===== config.mk =====
export PLATFORM = asap7
export DESIGN_NAME = digit_scan_mux
export DESIGN_NICKNAME = d
export VERILOG_FILES = /design/src/rtl/digit_scan_mux.sv
export SDC_FILE = /design/constraint.sdc
export NUM_CORES = 1
export LEC_CHECK = 0
export BUFFER_PORTS_ARGS = -buffer_cell BUFx2_ASAP7_75t_R
export CAP_MARGIN = 20
export CORE_ASPECT_RATIO = 1.25
export CORE_MARGIN = 1
export CORE_UTILIZATION = 60
export CORNER = WC
export CTS_BUF_LIST = BUFx2_ASAP7_75t_R BUFx4_ASAP7_75t_R BUFx8_ASAP7_75t_R
export CTS_CLUSTER_DIAMETER = 5
export DETAILED_ROUTE_END_ITERATION = 8
export MAX_ROUTING_LAYER = M5
export PLACE_DENSITY_LB_ADDON = 0.12
export RECOVER_POWER = 25
export SLEW_MARGIN = 20
export SYNTH_ARGS = -nofsm -noshare
export SYNTH_HDL_FRONTEND = slang
export SYNTH_SLANG_ARGS = --single-unit

===== constraint.sdc =====
# times in ps, capacitances in fF
create_clock -name JM1222HM_clk -period 550 [get_ports JM1222HM_clk]
set_clock_uncertainty 20 [all_clocks]
set_input_delay 0 -clock JM1222HM_clk [delete_from_list [all_inputs] [get_ports JM1222HM_clk]]
set_output_delay 0 -clock JM1222HM_clk [all_outputs]
set_load 2 [all_outputs]

===== src/rtl/digit_scan_mux.sv =====
// Four-digit time-multiplexed display scanner. It holds a 16-bit shadow value and
// steps one active-low digit enable every DIV clocks, with optional leading-zero blanking.
module digit_scan_mux #(
  parameter int unsigned DIV = 50000
) (
  input  logic        JM1222HM_clk,
  input  logic        JM1222HM_rst,
  input  logic [15:0] JM1222HM_value,
  input  logic        JM1222HM_load,
  input  logic        JM1222HM_lzb_en,
  output logic [3:0]  JM1222HM_digit,
  output logic [3:0]  JM1222HM_an,
  output logic        JM1222HM_load_ack,
  output logic        JM1222HM_frame
);

  localparam int unsigned PW = (DIV > 2) ? $clog2(DIV) : 1;
  localparam logic [PW-1:0] TERM = PW'(DIV - 1);

  logic [PW-1:0] presc;
  logic [1:0]    idx;
  logic [1:0]    next_idx;
  logic [15:0]   shadow;
  logic          first_tick;
  logic          tick;
  logic          upper_zero;
  logic          blank;
  logic [3:0]    sel_nibble;
  logic [3:0]    next_an;
  logic [3:0]    next_digit;

  assign tick     = (presc == TERM);
  assign next_idx = idx + 2'd1;

  always_ff @(posedge JM1222HM_clk or posedge JM1222HM_rst) begin
    if (JM1222HM_rst) begin
      presc <= '0;
    end else if (tick) begin
      presc <= '0;
    end else begin
      presc <= presc + 1'b1;
    end
  end

  // load is a one-way strobe with no back-pressure: every cycle with load=1 captures
  // value at that edge, and load_ack repeats the strobe exactly one cycle later.
  always_ff @(posedge JM1222HM_clk or posedge JM1222HM_rst) begin
    if (JM1222HM_rst) begin
      shadow            <= '0;
      JM1222HM_load_ack <= 1'b0;
    end else begin
      JM1222HM_load_ack <= JM1222HM_load;
      if (JM1222HM_load) begin
        shadow <= JM1222HM_value;
      end
    end
  end

  // Nibble and blanking decision for the slot being entered; shadow here is the
  // pre-load value when a load lands on a tick edge.
  always_comb begin
    sel_nibble = 4'h0;
    upper_zero = 1'b0;
    case (next_idx)
      2'd0: begin
        sel_nibble = shadow[3:0];
        upper_zero = 1'b0;
      end
      2'd1: begin
        sel_nibble = shadow[7:4];
        upper_zero = (shadow[15:4] == 12'h000);
      end
      2'd2: begin
        sel_nibble = shadow[11:8];
        upper_zero = (shadow[15:8] == 8'h00);
      end
      default: begin
        sel_nibble = shadow[15:12];
        upper_zero = (shadow[15:12] == 4'h0);
      end
    endcase
  end

  always_comb begin
    blank      = JM1222HM_lzb_en & upper_zero;
    next_an    = 4'b1111;
    next_digit = 4'h0;
    if (!blank) begin
      next_an    = ~(4'b0001 << next_idx);
      next_digit = sel_nibble;
    end
  end

  // Digit and enables only move on tick edges, so the display holds steady mid-slot.
  always_ff @(posedge JM1222HM_clk or posedge JM1222HM_rst) begin
    if (JM1222HM_rst) begin
      idx            <= 2'd3;
      first_tick     <= 1'b1;
      JM1222HM_digit <= 4'h0;
      JM1222HM_an    <= 4'b1111;
      JM1222HM_frame <= 1'b0;
    end else begin
      JM1222HM_frame <= tick & (idx == 2'd3) & ~first_tick;
      if (tick) begin
        idx            <= next_idx;
        first_tick     <= 1'b0;
        JM1222HM_digit <= next_digit;
        JM1222HM_an    <= next_an;
      end
    end
  end

endmodule

===== asap7_excerpts/config.mk =====
# Some lines of asap7/config.mk
# A value set with ?= is a default, which the design's own settings replace.
export DONT_USE_CELLS          = *x1p*_ASAP7* *xp*_ASAP7*
export DONT_USE_CELLS          += SDF* ICG*
export MIN_ROUTING_LAYER       ?= M2
export MIN_CLK_ROUTING_LAYER   ?= M4
export MAX_ROUTING_LAYER       ?= M7

===== asap7_excerpts/tech.lef =====
# Some lines of asap7/lef/asap7_tech_1x_201209.lef
LAYER M2
  TYPE ROUTING ;
  DIRECTION HORIZONTAL ;
  WIDTH 0.018 ;
  PITCH 0.045 0.036 ;
END M2
LAYER M3
  TYPE ROUTING ;
  DIRECTION VERTICAL ;
  PITCH 0.036 ;
  WIDTH 0.018 ;
END M3
LAYER M4
  TYPE ROUTING ;
  DIRECTION HORIZONTAL ;
  PITCH 0.048 ;
  WIDTH 0.024 ;
END M4
LAYER M5
  TYPE ROUTING ;
  DIRECTION VERTICAL ;
  PITCH 0.048 ;
  WIDTH 0.024 ;
END M5
LAYER M6
  TYPE ROUTING ;
  DIRECTION HORIZONTAL ;
  PITCH 0.064 ;
  WIDTH 0.032 ;
END M6
LAYER M7
  TYPE ROUTING ;
  DIRECTION VERTICAL ;
  PITCH 0.064 ;
  WIDTH 0.032 ;
  TYPE ROUTING ;
  DIRECTION VERTICAL ;
END M7
# Some lines of asap7/lef/asap7sc7p5t_28_R_1x_220121a.lef
SITE asap7sc7p5t
  CLASS CORE ;
  SIZE 0.054 BY 0.270 ;
END asap7sc7p5t

===== asap7_excerpts/setRC.tcl =====
# Some lines of asap7/setRC.tcl
# kohm/um and fF/um, for estimates until the routed wires are extracted.
set_layer_rc -layer M2 -resistance 4.62311E-02 -capacitance 1.84542E-01
set_layer_rc -layer M3 -resistance 3.63251E-02 -capacitance 1.53955E-01
set_layer_rc -layer M4 -resistance 2.03083E-02 -capacitance 1.89434E-01
set_layer_rc -layer M5 -resistance 1.93005E-02 -capacitance 1.71593E-01
set_layer_rc -layer M6 -resistance 1.18619E-02 -capacitance 1.76146E-01
set_layer_rc -layer M7 -resistance 1.25311E-02 -capacitance 1.47030E-01
set_wire_rc -signal -resistance 3.23151E-02 -capacitance 1.73323E-01
set_wire_rc -clock -resistance 5.13971E-02 -capacitance 1.44549E-01

===== asap7_excerpts/cells.lib =====
/* An excerpt, not the whole library; the values are those that the flow read. It holds, for a
   selection of cell families, the type with the most instances after synthesis of the first run. It
   also covers part of the worst setup path after layout of the first run. Some of that path's arcs
   have their delay table, in full. Of an arc's conditions, only those that set its delay on the
   path are kept. All files have the units and conditions of the first. Everything else is left out.
   */
/* asap7/lib/NLDM/asap7sc7p5t_INVBUF_RVT_SS_nldm_220122.lib.gz */
library (asap7sc7p5t_INVBUF_RVT_SS_nldm_211120) {
  delay_model : table_lookup;
  capacitive_load_unit (1,ff);
  leakage_power_unit : "1pW";
  time_unit : "1ps";
  voltage_unit : "1V";
  nom_temperature : 100;
  nom_voltage : 0.63;
  operating_conditions (PVT_0P63V_100C) {
    process : 1;
    temperature : 100;
    voltage : 0.63;
  }
  cell (INVx1_ASAP7_75t_R) {
    area : 0.04374;
    leakage_power () {
      value : 707.158;
    }
    pin (Y) {
      direction : output;
      function : "!A";
      max_capacitance : 46.08;
    }
    pin (A) {
      direction : input;
      capacitance : 0.578766;
    }
  }
}
/* asap7/lib/NLDM/asap7sc7p5t_OA_RVT_SS_nldm_211120.lib.gz */
library (asap7sc7p5t_OA_RVT_SS_nldm_211120) {
  cell (OA21x2_ASAP7_75t_R) {
    area : 0.10206;
    leakage_power () {
      value : 2495.68;
    }
    pin (Y) {
      direction : output;
      function : "(A1 * B) + (A2 * B)";
      max_capacitance : 92.16;
    }
    pin (A1) {
      direction : input;
      capacitance : 0.513005;
    }
    pin (A2) {
      direction : input;
      capacitance : 0.542924;
    }
    pin (B) {
      direction : input;
      capacitance : 0.531608;
    }
  }
}
/* asap7/lib/NLDM/asap7sc7p5t_SEQ_RVT_SS_nldm_220123.lib */
library (asap7sc7p5t_SEQ_RVT_SS_nldm_220123) {
  lu_table_template (delay_template_7x7) {
    variable_1 : input_net_transition;
    variable_2 : total_output_net_capacitance;
  }
  cell (DFFASRHQNx1_ASAP7_75t_R) {
    area : 0.37908;
    leakage_power () {
      value : 4004.39;
    }
    pin (QN) {
      direction : output;
      function : "IQN";
      max_capacitance : 46.08;
      timing () {
        related_pin : "CLK";
        timing_sense : non_unate;
        timing_type : rising_edge;
        cell_fall (delay_template_7x7) {
          index_1 ("5, 10, 20, 40, 80, 160, 320");
          index_2 ("0.72, 1.44, 2.88, 5.76, 11.52, 23.04, 46.08");
          values ( \
            "80.3453, 89.6984, 103.894, 124.444, 157.11, 215.258, 327.35", \
            "82.1774, 91.5516, 105.75, 126.286, 158.988, 217.08, 329.112", \
            "85.879, 95.2297, 109.433, 129.978, 162.66, 220.817, 332.963", \
            "92.7843, 102.134, 116.347, 136.878, 169.595, 227.733, 339.94", \
            "103.8, 113.186, 127.4, 147.952, 180.674, 238.76, 350.848", \
            "119.48, 128.851, 143.06, 163.615, 196.357, 254.443, 366.515", \
            "141.763, 151.05, 165.217, 185.76, 218.484, 276.574, 388.898" \
          );
        }
      }
    }
    pin (CLK) {
      direction : input;
      capacitance : 0.433982;
    }
    pin (D) {
      direction : input;
      capacitance : 0.527811;
    }
    pin (RESETN) {
      direction : input;
      capacitance : 0.704025;
    }
    pin (SETN) {
      direction : input;
      capacitance : 1.02641;
    }
    ff (IQN,IQNN) {
      clear : "!SETN";
      clocked_on : "CLK";
      next_state : "!D";
      preset : "!RESETN";
    }
  }
}
/* asap7/lib/NLDM/asap7sc7p5t_SIMPLE_RVT_SS_nldm_211120.lib.gz */
library (asap7sc7p5t_SIMPLE_RVT_SS_nldm_211120) {
  lu_table_template (delay_template_7x7_x1) {
    variable_1 : input_net_transition;
    variable_2 : total_output_net_capacitance;
  }
  cell (OR5x1_ASAP7_75t_R) {
    area : 0.11664;
    pin (Y) {
      direction : output;
      function : "(A) + (B) + (C) + (D) + (E)";
      max_capacitance : 46.08;
      timing () {
        related_pin : "A";
        timing_sense : positive_unate;
        timing_type : combinational;
        cell_fall (delay_template_7x7_x1) {
          index_1 ("5, 10, 20, 40, 80, 160, 320");
          index_2 ("0.72, 1.44, 2.88, 5.76, 11.52, 23.04, 46.08");
          values ( \
            "58.7208, 65.8109, 76.9794, 95.0043, 125.947, 183.027, 294.773", \
            "59.2486, 66.3251, 77.5242, 95.5516, 126.516, 183.615, 295.321", \
            "60.8099, 67.8923, 79.1047, 97.1537, 128.106, 185.149, 296.907", \
            "65.0015, 72.0665, 83.26, 101.309, 132.225, 189.348, 301.075", \
            "74.7448, 81.8318, 93.0257, 111.14, 142.068, 199.19, 310.93", \
            "88.8485, 96.0109, 107.477, 126.172, 157.662, 215.102, 326.832", \
            "109.702, 117.141, 128.419, 147.535, 179.461, 237.746, 350.105" \
          );
        }
      }
    }
    pin (A) {
      direction : input;
      capacitance : 0.483058;
    }
    pin (B) {
      direction : input;
      capacitance : 0.434739;
    }
    pin (C) {
      direction : input;
      capacitance : 0.433194;
    }
    pin (D) {
      direction : input;
      capacitance : 0.434474;
    }
    pin (E) {
      direction : input;
      capacitance : 0.47167;
    }
  }
  cell (XOR2x2_ASAP7_75t_R) {
    area : 0.16038;
    pin (Y) {
      direction : output;
      function : "(A * !B) + (!A * B)";
      max_capacitance : 92.16;
      timing () {
        related_pin : "B";
        timing_sense : negative_unate;
        timing_type : combinational;
        when : "A";
        cell_rise (delay_template_7x7_x1) {
          index_1 ("5, 10, 20, 40, 80, 160, 320");
          index_2 ("1.44, 2.88, 5.76, 11.52, 23.04, 46.08, 92.16");
          values ( \
            "48.0497, 54.0224, 64.3337, 83.3886, 120.534, 194.388, 341.919", \
            "49.7618, 55.7399, 66.0487, 85.1053, 122.241, 196.098, 343.629", \
            "53.2917, 59.2748, 69.5745, 88.6406, 125.774, 199.636, 347.158", \
            "59.9333, 65.8999, 76.2168, 95.2754, 132.416, 206.286, 353.81", \
            "69.838, 75.7896, 86.1243, 105.15, 142.285, 216.159, 363.678", \
            "83.8464, 89.8655, 100.182, 119.226, 156.364, 230.307, 377.755", \
            "102.934, 108.948, 119.326, 138.453, 175.631, 249.431, 397.015" \
          );
        }
      }
    }
    pin (A) {
      direction : input;
      capacitance : 0.847255;
    }
    pin (B) {
      direction : input;
      capacitance : 0.901156;
    }
  }
}

; Word-level counts from Yosys, hierarchy flattened
; Cells that the tools add are included.
[word_totals]
out_inout_bits = 10
input_bits = 20
wordCells = 29
reg_bits = 45
[classes]
muxes = 5
reduce_logical = 4
n_shift = 1
bitwise_logic = 5
n_addsub = 2
eq_ne = 4
[op_table]
columns = operator, count
row1 = $add A16 B1 Y16 const B, 1
row2 = $eq A16 B16 Y1 const B, 1
row3 = $mux W16, 1
row4 = $logic_not A12 Y1, 1
row5 = $pmux W4 S3, 1
row6 = $logic_not A8 Y1, 1
row7 = $mux W4, 2
row8 = $eq A2 B2 Y1 const B, 2
row9 = $logic_not A4 Y1, 1
row10 = $not A4 Y4, 1
row11 = $shl A1 B2 Y4 const A, 1
row12 = $and A1 B1 Y1, 3
row13 = $pmux W1 S3, 1
row14 = $add A2 B1 Y2 const B, 1
row15 = $eq A2 B1 Y1 const B, 1
row16 = $logic_not A2 Y1, 1
row17 = $not A1 Y1, 1

; Logic depth before layout (Yosys ltp)
; Gate-level depths: netlist of the first run.
[depth]
depth_word = 5
mapped_depth = 6
mapped_depth_nobuf = 4

; Worst setup path after synthesis of the first run
; OpenSTA, ideal clock, no wires.
[synth_timing]
path_kind = register to register
from = register presc[2]
to = register presc[12]
path_buffers = 0
arrival_time_ps = 382.4
path_stages_with_launch = 5
required_time_ps = 495.7
slack_ps = 113.3
period_less_slack_ps = 436.7
setup_ps = 34.3
path_cell_list = DFFASRHQNx1 -> OR5x1 -> OR3x1 -> OR3x1 -> XOR2x2
[synth_via]
elab_chain_cells = 2
elab_cells_between_ends = 3
classes_between = add/sub: 1 / eq/ne: 1 / mux: 1
[synth_lines]
columns = element, line
row1 = "start, declared", 20  ; logic [PW-1:0] presc;
row2 = "start signal, assigned", 41  ; presc <= presc + 1'b1;
row3 = $add A16 B1 Y16 or $eq A16 B16 Y1 (tied branches), "41, 32"
row4 = $mux W16 *, 38  ; end else if (tick) begin
; Mark *: on every way between the ends. The rest lies on a longest branch, timed or not.
; A chain may end at the register's enable or synchronous reset.

; Worst setup path in the final report of the first run
[layout_timing]
from = register presc[0]
to = register presc[12]
; Same word-level chain as after synthesis.

; The excerpt's cells in the synthesized netlist of the first run
[synth_cell_usage]
columns = lib_cell, count, total_area_um2
row1 = DFFASRHQNx1, 45, 17.059
row2 = INVx1, 28, 1.225
row3 = OA21x2, 21, 2.143
row4 = XOR2x2, 4, 0.642
row5 = OR5x1, 2, 0.233
row6 = types not in the excerpt (22), 110, 11.999
row7 = all cells, 210, 33.301

; Cell delays on the worst setup path of the routed design of the first run
; With extracted wires. A load is pins plus wire; the timer also models wire resistance, so a delay can differ from the table's value at that load.
[layout_launch]
path_kind = register to register
launch_clock_arrival_ps = 85.1
[layout_path_arcs]
columns = lib_cell, pins, edge_in_out, input_wire_delay_ps, input_slew_ps, load_fF, cell_delay_ps
row1 = DFFASRHQNx1, CLK -> QN, rise -> fall, 0.0, 67.1, 4.88, 137.9
row2 = OR5x1, A -> Y, fall -> fall, 0.3, 82.8, 4.40, 102.9
row3 = OR3x1, B -> Y, fall -> fall, 0.3, 67.2, 3.56, 73.5
row4 = OR3x1, C -> Y, fall -> fall, 0.2, 49.1, 1.57, 57.6
row5 = XOR2x2, B -> Y, fall -> rise, 0.1, 28.9, 0.61, 52.8
[layout_capture]
arrival_time_ps = 510.9
required_time_ps = 587.7
slack_ps = 76.8

==> load_flow_metrics.sql, run 1 <==
INSERT INTO impl_metrics (metric_group, metric, value, unit) VALUES
('run_status', 'outcome', 'finished, final reports clean', ''),
('floorplan', 'die-width', '8.66', 'um'),
('layout', 'fill_cells', '223', ''),
('logic_synthesis', 'synth_area_per_cell', '0.159', 'um^2'),
('power_and_ir_drop', 'power_per_cell_area', '2540', 'nW/um^2'),
('route', 'total_iterations_of_the_first_detailed_routing_run', '3', ''),
('route', 'dr_total_vias', '2511', ''),
('placement', 'gp_congestion', '0.528', ''),
('sta', 'total_setup_violations_reported_at_the_end_of_the_flow', '0', ''),
('route', 'drt_iter0_drc', '32', ''),
('clock_network', 'clock_sink_count', '45', ''),
('global_route', 'first_global_vias', '2382', ''),
('route', 'drt-m2-wl', '225', 'um'),
('layout', 'finalNetCount', '379', ''),
('sta', 'min_period', '473', 'ps'),
('floorplan', 'num_rows', '30', ''),
('route', 'totalWireLength', '669', 'um'),
('clock_network', 'cts.repair.resized', '0', ''),
('layout', 'drive_gt1_share', '46.1', '%'),
('clock_network', 'clk_latency', '85', 'ps'),
('setup_path', 'timing.critical_path.from', 'presc[0]', ''),
('worst_hold_path', 'hp-class', 'input port to flop', ''),
('setup_path', 'timing.reg2reg.setup_slack', '77', 'ps'),
('setup_path', 'endpoint_kind', 'flop', ''),
('global_route', 'global_route.overflow_total', '0', ''),
('layout', 'area.sequential', '17.1', 'um^2'),
('clock_network', 'tritoncts.num_buffers', '5', ''),
('setup_path', 'worst-endpoint-arrival', '511', 'ps'),
('placement', 'hpwl', '393', 'um'),
('clock_network', 'cts-hold-fix-buffers', '74', ''),
('floorplan', 'design.core.area', '53.4', 'um^2'),
('route', 'drt.antenna.violating_nets', '0', ''),
('setup_path', 'rr_endpoint', 'presc[12]', ''),
('global_route', 'largest_net_degree_at_the_start_of_global_routing', '33', ''),
('clock_network', 'cts_setup_buffers', '0', ''),
('setup_path', 'r2r.worst_path.cells', '4', ''),
('setup_path', 'timing.setup.critical_path_class', 'flop to flop', ''),
('power_and_ir_drop', 'cellLeakagePower', '451', 'nW'),
('route', 'dr_wl_m4', '62', 'um'),
('layout', 'area.growth.synth_to_final', '34.1', '%'),
('setup_path', 'critical-path-slowest-cell', 'DFFASRHQNx1_ASAP7_75t_R', ''),
('logic_synthesis', 'synthesis.yosys.warnings', '1', ''),
('global_route', 'gr_usage_total', '12.6', '%'),
('layout', 'n_antenna_cell', '0', ''),
('setup_path', 'timing.critical_path.buf_inv', '0', ''),
('placement', 'placement.cell_area', '38.7', 'um^2'),
('placement', 'port-buffer-count', '29', ''),
('sta', 'slew_violations', '0', ''),
('sta', 'period_share', '86.0', '%'),
('setup_path', 'worst_r2r_startpoint', 'presc[0]', ''),
('setup_path', 'worstSetupPathDepth', '4', ''),
('sta', 'timing_worst_slew_pin_value', '211', 'ps'),
('sta', 'timing.setup.tns', '0', 'ps'),
('route', 'routed_wire_length_per_instance', '1.59', 'um'),
('sta', 'setup_repair_after_global_routing_missed_its_margin', 'no', ''),
('setup_path', 'worst_path_largest_cell_delay', '138', 'ps'),
('clock_network', 'tritoncts', 'built', ''),
('clock_network', 'htree_depth', '2', ''),
('logic_synthesis', 'synth-seq-area-share', '51.2', '%'),
('layout', 'finish.instance_area', '44.7', 'um^2'),
('floorplan', 'ios', '30', ''),
('setup_path', 'timing.critical_path.cells', 'OR5x1, OR3x1, OR3x1, XOR2x2', ''),
('clock_network', 'clkTransAtPathRegs', '67', 'ps'),
('floorplan', 'floorplan.die.height', '10.3', 'um'),
('setup_path', 'critical_path.startpoint_type', 'flop', ''),
('setup_path', 'cp_data_required_time', '588', 'ps'),
('layout', 'multi_input_comb_area', '14.2', 'um^2'),
('clock_network', 'cts-root-buf', 'BUFx2_ASAP7_75t_R', ''),
('power_and_ir_drop', 'ir_worst_vdd', '999', 'uV'),
('logic_synthesis', 'synth_unique_cells', '27', ''),
('logic_synthesis', 'postSynthCellCount', '210', '');
==> worst reg2reg max path, stage by stage (launching register included) <==
cell and delay, ps:
DFFASRHQNx1_ASAP7_75t_R 138, OR5x1_ASAP7_75t_R 103, OR3x1_ASAP7_75t_R 74, OR3x1_ASAP7_75t_R 58
XOR2x2_ASAP7_75t_R 53
==> how the worst min path moves through the flow <==
stage                              to               start  depth (start not counted)  slack [ps]
floorplan           JM1222HM_load_ack       JM1222HM_load                          0         -39
global placement    JM1222HM_load_ack       JM1222HM_load                          1          -9
detailed placement  JM1222HM_load_ack       JM1222HM_load                          1          -9
CTS                            idx[0]        JM1222HM_rst                          6           9
global route               shadow[12]  JM1222HM_value[12]                          6          17
finish                 JM1222HM_an[3]     JM1222HM_lzb_en                          5          15
==> cell families (layout without fill, tap and decap cells) <==
family,after synthesis,count (layout),share of synthesized area [%]
buffers and inverters,38,144,5.95
XOR/XNOR,11,11,5.34
AO/OA/AOI/OAI,48,48,17.9
AND/OR/NAND/NOR,67,67,19.4
other,1,45,0.131
flip-flops,45,45,51.2
==> Yosys cell counts <==
master	instances	area, um^2
AND3x1_ASAP7_75t_R	4	0.350
NOR3x2_ASAP7_75t_R	1	0.292
AND2x2_ASAP7_75t_R	2	0.175
BUFx3_ASAP7_75t_R	2	0.175
OA211x2_ASAP7_75t_R	5	0.583
XNOR2x1_ASAP7_75t_R	1	0.175
AND5x1_ASAP7_75t_R	1	0.117
BUFx2_ASAP7_75t_R	8	0.583
NOR3x1_ASAP7_75t_R	1	0.160
XOR2x2_ASAP7_75t_R	4	0.642
OR2x2_ASAP7_75t_R	4	0.350
TIEHIx1_ASAP7_75t_R	1	0.0437
NAND2x1_ASAP7_75t_R	21	1.84
OR5x1_ASAP7_75t_R	2	0.233
XNOR2x2_ASAP7_75t_R	6	0.962
AOI22x1_ASAP7_75t_R	3	0.437
AO31x2_ASAP7_75t_R	6	1.40
OA21x2_ASAP7_75t_R	21	2.14
DFFASRHQNx1_ASAP7_75t_R	45	17.1
AND4x1_ASAP7_75t_R	10	1.02
AO21x1_ASAP7_75t_R	4	0.350
OR3x1_ASAP7_75t_R	7	0.612
OR4x1_ASAP7_75t_R	7	0.714
AOI21x1_ASAP7_75t_R	1	0.117
NOR2x1_ASAP7_75t_R	7	0.612
OAI21x1_ASAP7_75t_R	8	0.933
INVx1_ASAP7_75t_R	28	1.22
==> flip-flops by register name, indices dropped and copies added, names as in the netlist <==
name,flops
presc,16
shadow,16
JM1222HM_an,4
JM1222HM_digit,4
idx,2
JM1222HM_frame,1
JM1222HM_load_ack,1
first_tick,1
==> through the flow <==
step	util [%]	hold slack [ps]	setup slack, ps	instances
finish	83.7	15.4	76.8	420
global route	83.7	16.7	69.7	420
CTS	83.7	8.50	80.6	420
detailed placement	72.6	-9.32	96.4	338
global placement	72.6	-9.39	103	338
floorplan	-	-38.9	113	254
==> cell type report <==
type,instances,area share (%)
inverters,28,2.77
clock buffers,5,0.816
repair buffers,108,17.6
tie cells,45,4.41
clock inverters,3,0.457
well taps,60,3.92
flip-flops and latches,45,38.2
multi-input cells,126,31.8
==> metal layers <==
metal / vias to the layer above / share of wire [%] / track usage (%)
M2: 1376 / 34 / 20.7
M7: - / 0 / -
M6: 0 / 0 / -
M5: 0 / 2.1 / 2.63
M3: 161 / 55 / 21.2
M1: 958 / - / -
M4: 16 / 9.3 / 2.33
==> power by group <==
part | leakage, nW | internal [mW] | switching [mW]
logic | 341 | 0.0115 | 0.00916
registers | 103 | 0.0554 | 0.00272
clock network | 7.54 | 0.00905 | 0.0249
(Power assumes the default switching activity.)
==> inputs of run 2 (changes only) <==
--- a/config.mk
+++ b/config.mk
@@ -9,7 +9,7 @@
 export CAP_MARGIN = 20
 export CORE_ASPECT_RATIO = 1.25
 export CORE_MARGIN = 1
-export CORE_UTILIZATION = 60
+export CORE_UTILIZATION = 65
 export CORNER = WC
 export CTS_BUF_LIST = BUFx2_ASAP7_75t_R BUFx4_ASAP7_75t_R BUFx8_ASAP7_75t_R
 export CTS_CLUSTER_DIAMETER = 5
==> constraint.sdc (replaced) <==
# times in ps, capacitances in fF
create_clock -name JM1222HM_clk -period 560 [get_ports JM1222HM_clk]
set_clock_uncertainty 20 [all_clocks]
set_input_delay 0 -clock JM1222HM_clk [delete_from_list [all_inputs] [get_ports JM1222HM_clk]]
set_output_delay 0 -clock JM1222HM_clk [all_outputs]
set_load 2 [all_outputs]
==> run 2 against run 1 <==
Clock power rose by 9.7%. Global-route usage rose by 2.4 points. Critical path type unchanged. Power rose by 2.2%. Largest cell class unchanged. Die area fell by 6.1%. Highest routed layer unchanged. Core utilization rose by 5.9 points. Register-to-register slack improved by 10 ps. Critical endpoint unchanged. Sequential share of layout area barely moved.
==> load_flow_metrics.sql, run 2 (same netlist as run 1, synthesis figures left out) <==
INSERT INTO impl_metrics (metric_group, metric, value, unit) VALUES
('run_status', 'outcome', 'finished, final reports clean', ''),
('worst_hold_path', 'hp-class', 'input port to flop', ''),
('sta', 'timing_worst_slew_pin_value', '201', 'ps'),
('sta', 'period_share', '84.5', '%'),
('power_and_ir_drop', 'power.share.sequential', '49.6', '%'),
('route', 'total_iterations_of_the_first_detailed_routing_run', '3', ''),
('floorplan', 'die-width', '8.40', 'um'),
('power_and_ir_drop', 'p_sw_share', '30.8', '%'),
('layout', 'final_util', '89.7', '%'),
('clock_network', 'cts-root-buf', 'BUFx2_ASAP7_75t_R', ''),
('layout', 'post_layout_nonfiller_instances', '418', ''),
('sta', 'total_setup_violations_reported_at_the_end_of_the_flow', '0', ''),
('route', 'drt_iter0_drc', '74', ''),
('sta', 'timing.setup.tns', '0', 'ps'),
('power_and_ir_drop', 'cellLeakagePower', '454', 'nW'),
('floorplan', 'starting_density_of_the_core', '66.7', '%'),
('global_route', 'global_route.overflow_total', '0', ''),
('clock_network', 'tritoncts.num_buffers', '5', ''),
('setup_path', 'cp_data_required_time', '598', 'ps'),
('clock_network', 'clock_tree.buffer_depth', '2', ''),
('floorplan', 'floorplan.die.height', '10.0', 'um'),
('sta', 'min_period', '473', 'ps'),
('sta', 'fmax', '2110', 'MHz'),
('setup_path', 'worst-path-max-fanout', '6', ''),
('layout', 'n_antenna_cell', '0', ''),
('floorplan', 'floorplan.die_area', '84.0', 'um^2'),
('clock_network', 'clock_sink_count', '45', ''),
('clock_network', 'cts.repair.resized', '0', ''),
('clock_network', 'clkTransAtPathRegs', '61', 'ps'),
('route', 'routed_wire_length_per_instance', '1.79', 'um'),
('setup_path', 'critical_path.startpoint_type', 'flop', ''),
('global_route', 'gr_usage_total', '15.0', '%'),
('layout', 'layout_common_cells', 'BUFx2_ASAP7_75t_R, DFFASRHQNx1_ASAP7_75t_R, TIEHIx1_ASAP7_75t_R', ''),
('layout', 'most_common_cell_after_layout_fill_and_taps_aside', 'BUFx2_ASAP7_75t_R', ''),
('global_route', 'largest_net_degree_at_the_start_of_global_routing', '33', ''),
('layout', 'drive_gt1_share', '46.1', '%'),
('layout', 'finalNetCount', '379', ''),
('placement', 'gp_congestion', '0.531', ''),
('power_and_ir_drop', 'share_clk_of_total_power', '32.3', '%'),
('sta', 'max_slew_margin', '37.1', '%'),
('route', 'via_density_per_instance', '6.34', ''),
('power_and_ir_drop', 'switching_power', '35.6', 'uW'),
('placement', 'dpl.cell_count', '336', ''),
('route', 'drc', '0', ''),
('floorplan', 'ios', '30', ''),
('clock_network', 'clk_latency', '85', 'ps'),
('power_and_ir_drop', 'power.internal', '79.6', 'uW'),
('placement', 'port-buffer-count', '29', ''),
('global_route', 'grt_pass1_wl', '1.18', 'mm'),
('floorplan', 'num_rows', '29', ''),
('clock_network', 'htree_depth', '2', ''),
('layout', 'largestRegisters', 'presc: 16 flops, shadow: 16 flops', ''),
('placement', 'hpwl', '407', 'um'),
('power_and_ir_drop', 'ir_worst_vdd', '1180', 'uV'),
('route', 'dr_total_vias', '2650', ''),
('setup_path', 'endpoint_kind', 'flop', ''),
('setup_path', 'timing.setup.critical_path_class', 'flop to flop', ''),
('layout', 'area.growth.synth_to_final', '34.3', '%'),
('sta', 'hold_violations', '0', ''),
('clock_network', 'tritoncts', 'built', ''),
('power_and_ir_drop', 'power_frac_comb', '18.1', '%'),
('run', 'max_cap_viol_count', '0', ''),
('layout', 'finish.instance_area', '44.7', 'um^2'),
('power_and_ir_drop', 'power_per_cell_area', '2590', 'nW/um^2'),
('global_route', 'first_global_vias', '2448', ''),
('setup_path', 'worst-endpoint-arrival', '511', 'ps'),
('route', 'drt.antenna.violating_nets', '0', ''),
('sta', 'slew_violations', '0', ''),
('placement', 'placement.cell_area', '38.7', 'um^2'),
('route', 'totalWireLength', '749', 'um'),
('floorplan', 'design.core.area', '49.9', 'um^2'),
('sta', 'setup_repair_after_global_routing_missed_its_margin', 'no', '');
[run 2: cell count changes in the layout (fill, tap and decap cells not counted)]
cell / change
INVx2_ASAP7_75t_R: -1
INVx3_ASAP7_75t_R: -1
BUFx2_ASAP7_75t_R: +1
BUFx8_ASAP7_75t_R: +1
[run 2: critical path: stages (launching register included)]
cell and delay (ps):
DFFASRHQNx1_ASAP7_75t_R 131, OR5x1_ASAP7_75t_R 108, OR3x1_ASAP7_75t_R 74, OR3x1_ASAP7_75t_R 58, XOR2x2_ASAP7_75t_R 54
[run 2: what timing repair did]
| action | 4_1_cts | 5_1_grt |
|---|---|---|
| setup buffers | 0 | 0 |
| endpoints found under the hold margin | 41 | 3 |
| hold buffers | 71 | 3 |
[run 2: metrics by stage]
step / hold slack, ps / total power [mW] / worst slack, ps
3_3_place_gp: -9.26 / 0.0704 / 112
3_5_place_dp: -9.31 / 0.0708 / 103
4_1_cts: 0.0858 / 0.113 / 92.2
5_1_grt: 4.37 / 0.118 / 79.1
2_1_floorplan: -38.9 / 0.0678 / 123
6_report: 10.2 / 0.116 / 87.0
[run 2: layer usage]
layer  up-vias  global-route usage [%]  wire length (um)
M1         958                       -                 -
M2        1411                    23.5               210
M3         253                    26.0               417
M4          28                    3.45               100
M5           0                    2.77                20
M6           0                       -                 0
M7           -                       -                 0
[run 2: path summary, 6_finish.rpt]
kind | to | startpoint | slack [ps] | depth (start not counted)
min reg2reg | JM1222HM_an[0] | JM1222HM_an[0] | 64 | 1
min | JM1222HM_an[3] | JM1222HM_lzb_en | 10 | 5
max reg2reg | presc[12] | presc[2] | 87 | 4
max in group asynchronous | JM1222HM_digit[0] | JM1222HM_rst | 325 | 7
max | presc[12] | presc[2] | 87 | 4
min in group asynchronous | JM1222HM_an[0] | JM1222HM_rst | 46 | 6
[run 2: area by class of cell]
| type | instances | area [um^2] |
|---|---|---|
| Multi-Input combinational cell | 126 | 14.2 |
| Tie cell | 45 | 1.97 |
| Fill cell | 138 | 5.16 |
| Inverter | 28 | 1.24 |
| Sequential cell | 45 | 17.1 |
| Timing Repair Buffer | 108 | 7.87 |
| Tap cell | 58 | 1.69 |
| Clock buffer | 7 | 0.612 |
| Clock inverter | 1 | 0.0729 |
[run 2: power groups by stage]
stage          sequential (mW)  combinational, mW  clock, mW
2_1_floorplan           0.0584            0.00941          0
3_3_place_gp            0.0586             0.0118          0
3_5_place_dp            0.0588             0.0120          0
4_1_cts                 0.0570             0.0193     0.0365
5_1_grt                 0.0575             0.0219     0.0390
6_report                0.0574             0.0210     0.0373
==> inputs of run 3 (changes only) <==
--- a/config.mk
+++ b/config.mk
@@ -5,11 +5,12 @@
 export SDC_FILE = /design/constraint.sdc
 export NUM_CORES = 1
 export LEC_CHECK = 0
+export ABC_AREA = 1
 export BUFFER_PORTS_ARGS = -buffer_cell BUFx2_ASAP7_75t_R
 export CAP_MARGIN = 20
 export CORE_ASPECT_RATIO = 1.25
 export CORE_MARGIN = 1
-export CORE_UTILIZATION = 65
+export CORE_UTILIZATION = 55
 export CORNER = WC
 export CTS_BUF_LIST = BUFx2_ASAP7_75t_R BUFx4_ASAP7_75t_R BUFx8_ASAP7_75t_R
 export CTS_CLUSTER_DIAMETER = 5
==> constraint.sdc (replaced) <==
# times in ps, capacitances in fF
create_clock -name JM1222HM_clk -period 430 [get_ports JM1222HM_clk]
set_clock_uncertainty 20 [all_clocks]
set_input_delay 0 -clock JM1222HM_clk [delete_from_list [all_inputs] [get_ports JM1222HM_clk]]
set_output_delay 0 -clock JM1222HM_clk [all_outputs]
set_load 2 [all_outputs]
==> run 3 against run 2 <==
Global-route usage is 3.9 points lower. Clock-buffer cell count unchanged. Final area rose by 9.3%. Combinational power is 33% higher. Synthesized cell count rose by 18%. First-iteration DRC count shrank 55%. Cell count rose by 12%. Critical path depth up 2. Worst hold slack gained 6.5 ps.
==> load_flow_metrics.sql, run 3 <==
INSERT INTO impl_metrics (metric_group, metric, value, unit) VALUES
('run_status', 'outcome', 'finished, final reports clean', ''),
('route', 'drt-m2-wl', '211', 'um'),
('placement', 'dpl.cell_count', '388', ''),
('sta', 'period_share', '92.0', '%'),
('layout', 'fill_cells', '315', ''),
('setup_path', 'timing.setup.critical_path_class', 'flop to flop', ''),
('layout', 'finalNetCount', '422', ''),
('logic_synthesis', 'synth_top_area_cell', 'DFFASRHQNx1_ASAP7_75t_R', ''),
('sta', 'slew_violations', '0', ''),
('clock_network', 'htree_depth', '2', ''),
('logic_synthesis', 'synth_seq_cells', '45', ''),
('sta', 'total_setup_violations_reported_at_the_end_of_the_flow', '0', ''),
('worst_hold_path', 'hp-class', 'input port to asynchronous set/reset pin', ''),
('layout', 'multi_input_comb_area', '17.4', 'um^2'),
('floorplan', 'floorplan.die.height', '11.2', 'um'),
('logic_synthesis', 'synth_area_per_cell', '0.150', 'um^2'),
('route', 'total_iterations_of_the_first_detailed_routing_run', '3', ''),
('global_route', 'largest_net_degree_at_the_start_of_global_routing', '34', ''),
('setup_path', 'critical_path.startpoint_type', 'flop', ''),
('logic_synthesis', 'yosys-top-cells-count', 'DFFASRHQNx1_ASAP7_75t_R, NOR2x1_ASAP7_75t_R, INVx1_ASAP7_75t_R', ''),
('layout', 'n_antenna_cell', '0', ''),
('power_and_ir_drop', 'power_per_cell_area', '3030', 'nW/um^2'),
('clock_network', 'clock_tree.buffer_depth', '2', ''),
('logic_synthesis', 'postSynthCellCount', '247', ''),
('sta', 'max_slew_margin', '33.7', '%'),
('route', 'm3_wirelength', '388', 'um'),
('floorplan', 'starting_density_of_the_core', '56.9', '%'),
('setup_path', 'worst-path-max-fanout', '5', ''),
('layout', 'area.sequential', '17.1', 'um^2'),
('global_route', 'first_global_vias', '2624', ''),
('power_and_ir_drop', 'power.total', '148', 'uW'),
('sta', 'timing.setup.tns', '0', 'ps'),
('setup_path', 'crit_family', 'flip-flops', ''),
('logic_synthesis', 'syn-cell-area', '37.0', 'um^2'),
('placement', 'place_ws', '43.6', 'ps'),
('route', 'drt_iter0_drc', '33', ''),
('route', 'dr_wl_m4', '48', 'um'),
('sta', 'hold_violations', '0', ''),
('route', 'drt.antenna.violating_nets', '0', ''),
('setup_path', 'worst_path_largest_cell_delay', '134', 'ps'),
('clock_network', 'clkTransAtPathRegs', '62', 'ps'),
('global_route', 'global_route.overflow_total', '0', ''),
('sta', 'setup_repair_after_global_routing_missed_its_margin', 'no', ''),
('placement', 'port-buffer-count', '29', ''),
('floorplan', 'ios', '30', ''),
('floorplan', 'die-width', '9.34', 'um'),
('layout', 'layout_common_cells', 'BUFx2_ASAP7_75t_R, DFFASRHQNx1_ASAP7_75t_R, TIEHIx1_ASAP7_75t_R', ''),
('logic_synthesis', 'yosys.area.top_type_share', '46.1', '%'),
('logic_synthesis', 'synth-seq-area-share', '46.1', '%'),
('clock_network', 'tritoncts', 'built', ''),
('logic_synthesis', 'yosysMostFrequentCell', 'DFFASRHQNx1_ASAP7_75t_R', ''),
('route', 'dr_total_vias', '2518', ''),
('placement', 'gp_congestion', '0.604', ''),
('power_and_ir_drop', 'cellLeakagePower', '521', 'nW'),
('layout', 'post_layout_nonfiller_instances', '469', ''),
('setup_path', 'critical-path-slowest-cell', 'DFFASRHQNx1_ASAP7_75t_R', ''),
('route', 'via_density_per_instance', '5.37', ''),
('sta', 'timing.final.ws_setup', '34.3', 'ps'),
('setup_path', 'cp_data_required_time', '464', 'ps'),
('clock_network', 'clock_sink_count', '45', ''),
('layout', 'area.growth.synth_to_final', '32.2', '%'),
('setup_path', 'timing.critical_path.buf_inv', '2', ''),
('power_and_ir_drop', 'ir_worst_vdd', '1270', 'uV'),
('route', 'drc', '0', ''),
('floorplan', 'design.core.area', '65.0', 'um^2'),
('floorplan', 'num_rows', '33', ''),
('sta', 'min_period', '396', 'ps'),
('route', 'totalWireLength', '669', 'um'),
('global_route', 'gr_usage_total', '11.2', '%'),
('logic_synthesis', 'synth_unique_cells', '32', ''),
('layout', 'final_util', '75.3', '%'),
('placement', 'hpwl', '458', 'um'),
('setup_path', 'timing.critical_path.cells', 'BUFx2, NAND2x1, OR3x2, NOR2x2, INVx4, OAI21x1', ''),
('setup_path', 'endpoint_kind', 'flop', ''),
('layout', 'most_common_cell_after_layout_fill_and_taps_aside', 'BUFx2_ASAP7_75t_R', ''),
('logic_synthesis', 'synth_async_sr_flop_share', '100', '%'),
('global_route', 'grt_pass1_wl', '1.15', 'mm'),
('route', 'routed_wire_length_per_instance', '1.43', 'um'),
('clock_network', 'clk_latency', '82', 'ps'),
('layout', 'drive_gt1_share', '43.9', '%'),
('layout', 'largestRegisters', 'presc: 16 flops, shadow: 16 flops', ''),
('logic_synthesis', 'yosys-top-cells-area', 'DFFASRHQNx1_ASAP7_75t_R, NOR2x1_ASAP7_75t_R, AO21x1_ASAP7_75t_R', ''),
('sta', 'timing_worst_slew_pin_value', '212', 'ps'),
('clock_network', 'cts-root-buf', 'BUFx2_ASAP7_75t_R', ''),
('logic_synthesis', 'ys.flop_type', 'DFFASRHQNx1_ASAP7_75t_R', ''),
('sta', 'fmax', '2530', 'MHz'),
('run', 'max_cap_viol_count', '0', ''),
('clock_network', 'cts.repair.resized', '0', ''),
('setup_path', 'worst-endpoint-arrival', '430', 'ps'),
('logic_synthesis', 'synthesis.yosys.warnings', '1', ''),
('floorplan', 'floorplan.die_area', '104', 'um^2'),
('clock_network', 'tritoncts.num_buffers', '5', '');
[run 3: cells by family after synthesis]
| family | synth area share, % |
|---|---|
| other | 0.118 |
| flip-flops | 46.1 |
| AO/OA/AOI/OAI | 14.6 |
| XOR/XNOR | 3.51 |
| AND/OR/NAND/NOR | 28.8 |
| buffers and inverters | 6.86 |
[run 3: per-stage QoR]
| stage | hold slack (ps) | cell area, um^2 |
|---|---|---|
| after detailed placement | -0.784 | 43.2 |
| after CTS | 4.53 | 49.2 |
| after global placement | 14.6 | 42.8 |
| after floorplan | -38.9 | 38.9 |
| after global routing | 13.3 | 48.9 |
| final | 16.6 | 48.9 |
[run 3: layer usage]
layer	vias to the layer above	share of wire [%]	track usage (%)
M7	-	0	-
M2	1341	32	15.8
M6	0	0	-
M3	117	58	20.5
M4	28	7.2	2.35
M1	1032	-	-
M5	0	3.0	2.50
[run 3: power breakdown]
group / internal (mW) / switching, mW / leakage [nW]
clock: 0.0180 / 0.0301 / 10.0
sequential: 0.0688 / 0.00327 / 98.7
combinational: 0.0152 / 0.0123 / 412
[run 3: cell type report]
class	instances	share of cell area (%)
repair buffers	111	16.5
well taps	66	3.94
clock inverters	1	0.149
clock buffers	7	1.25
multi-input cells	158	35.5
inverters	36	3.73
flip-flops and latches	45	34.9
tie cells	45	4.03
[run 3: path summary, 6_finish.rpt]
path | start | to | cells past startpoint | slack [ps]
max in group asynchronous | JM1222HM_rst | JM1222HM_an[3] | 6 | 276
hold / removal | JM1222HM_rst | presc[10] | 6 | 17
min in group JM1222HM_clk | JM1222HM_value[10] | shadow[10] | 6 | 20
setup reg to reg | presc[5] | JM1222HM_an[3] | 6 | 34
setup / recovery | presc[5] | JM1222HM_an[3] | 6 | 34
hold reg to reg | presc[0] | presc[0] | 0 | 68
[run 3: what timing repair did]
action | CTS | global route
hold endpoints to repair | 65 | 0
setup buffers | 0 | 0
hold buffers | 73 | 0
[run 3: worst reg2reg max path, stage by stage, from the launching register on]
cell and delay [ps]:
DFFASRHQNx1_ASAP7_75t_R 134, BUFx2_ASAP7_75t_R 56, NAND2x1_ASAP7_75t_R 15, OR3x2_ASAP7_75t_R 69, NOR2x2_ASAP7_75t_R 32, INVx4_ASAP7_75t_R 22
OAI21x1_ASAP7_75t_R 19
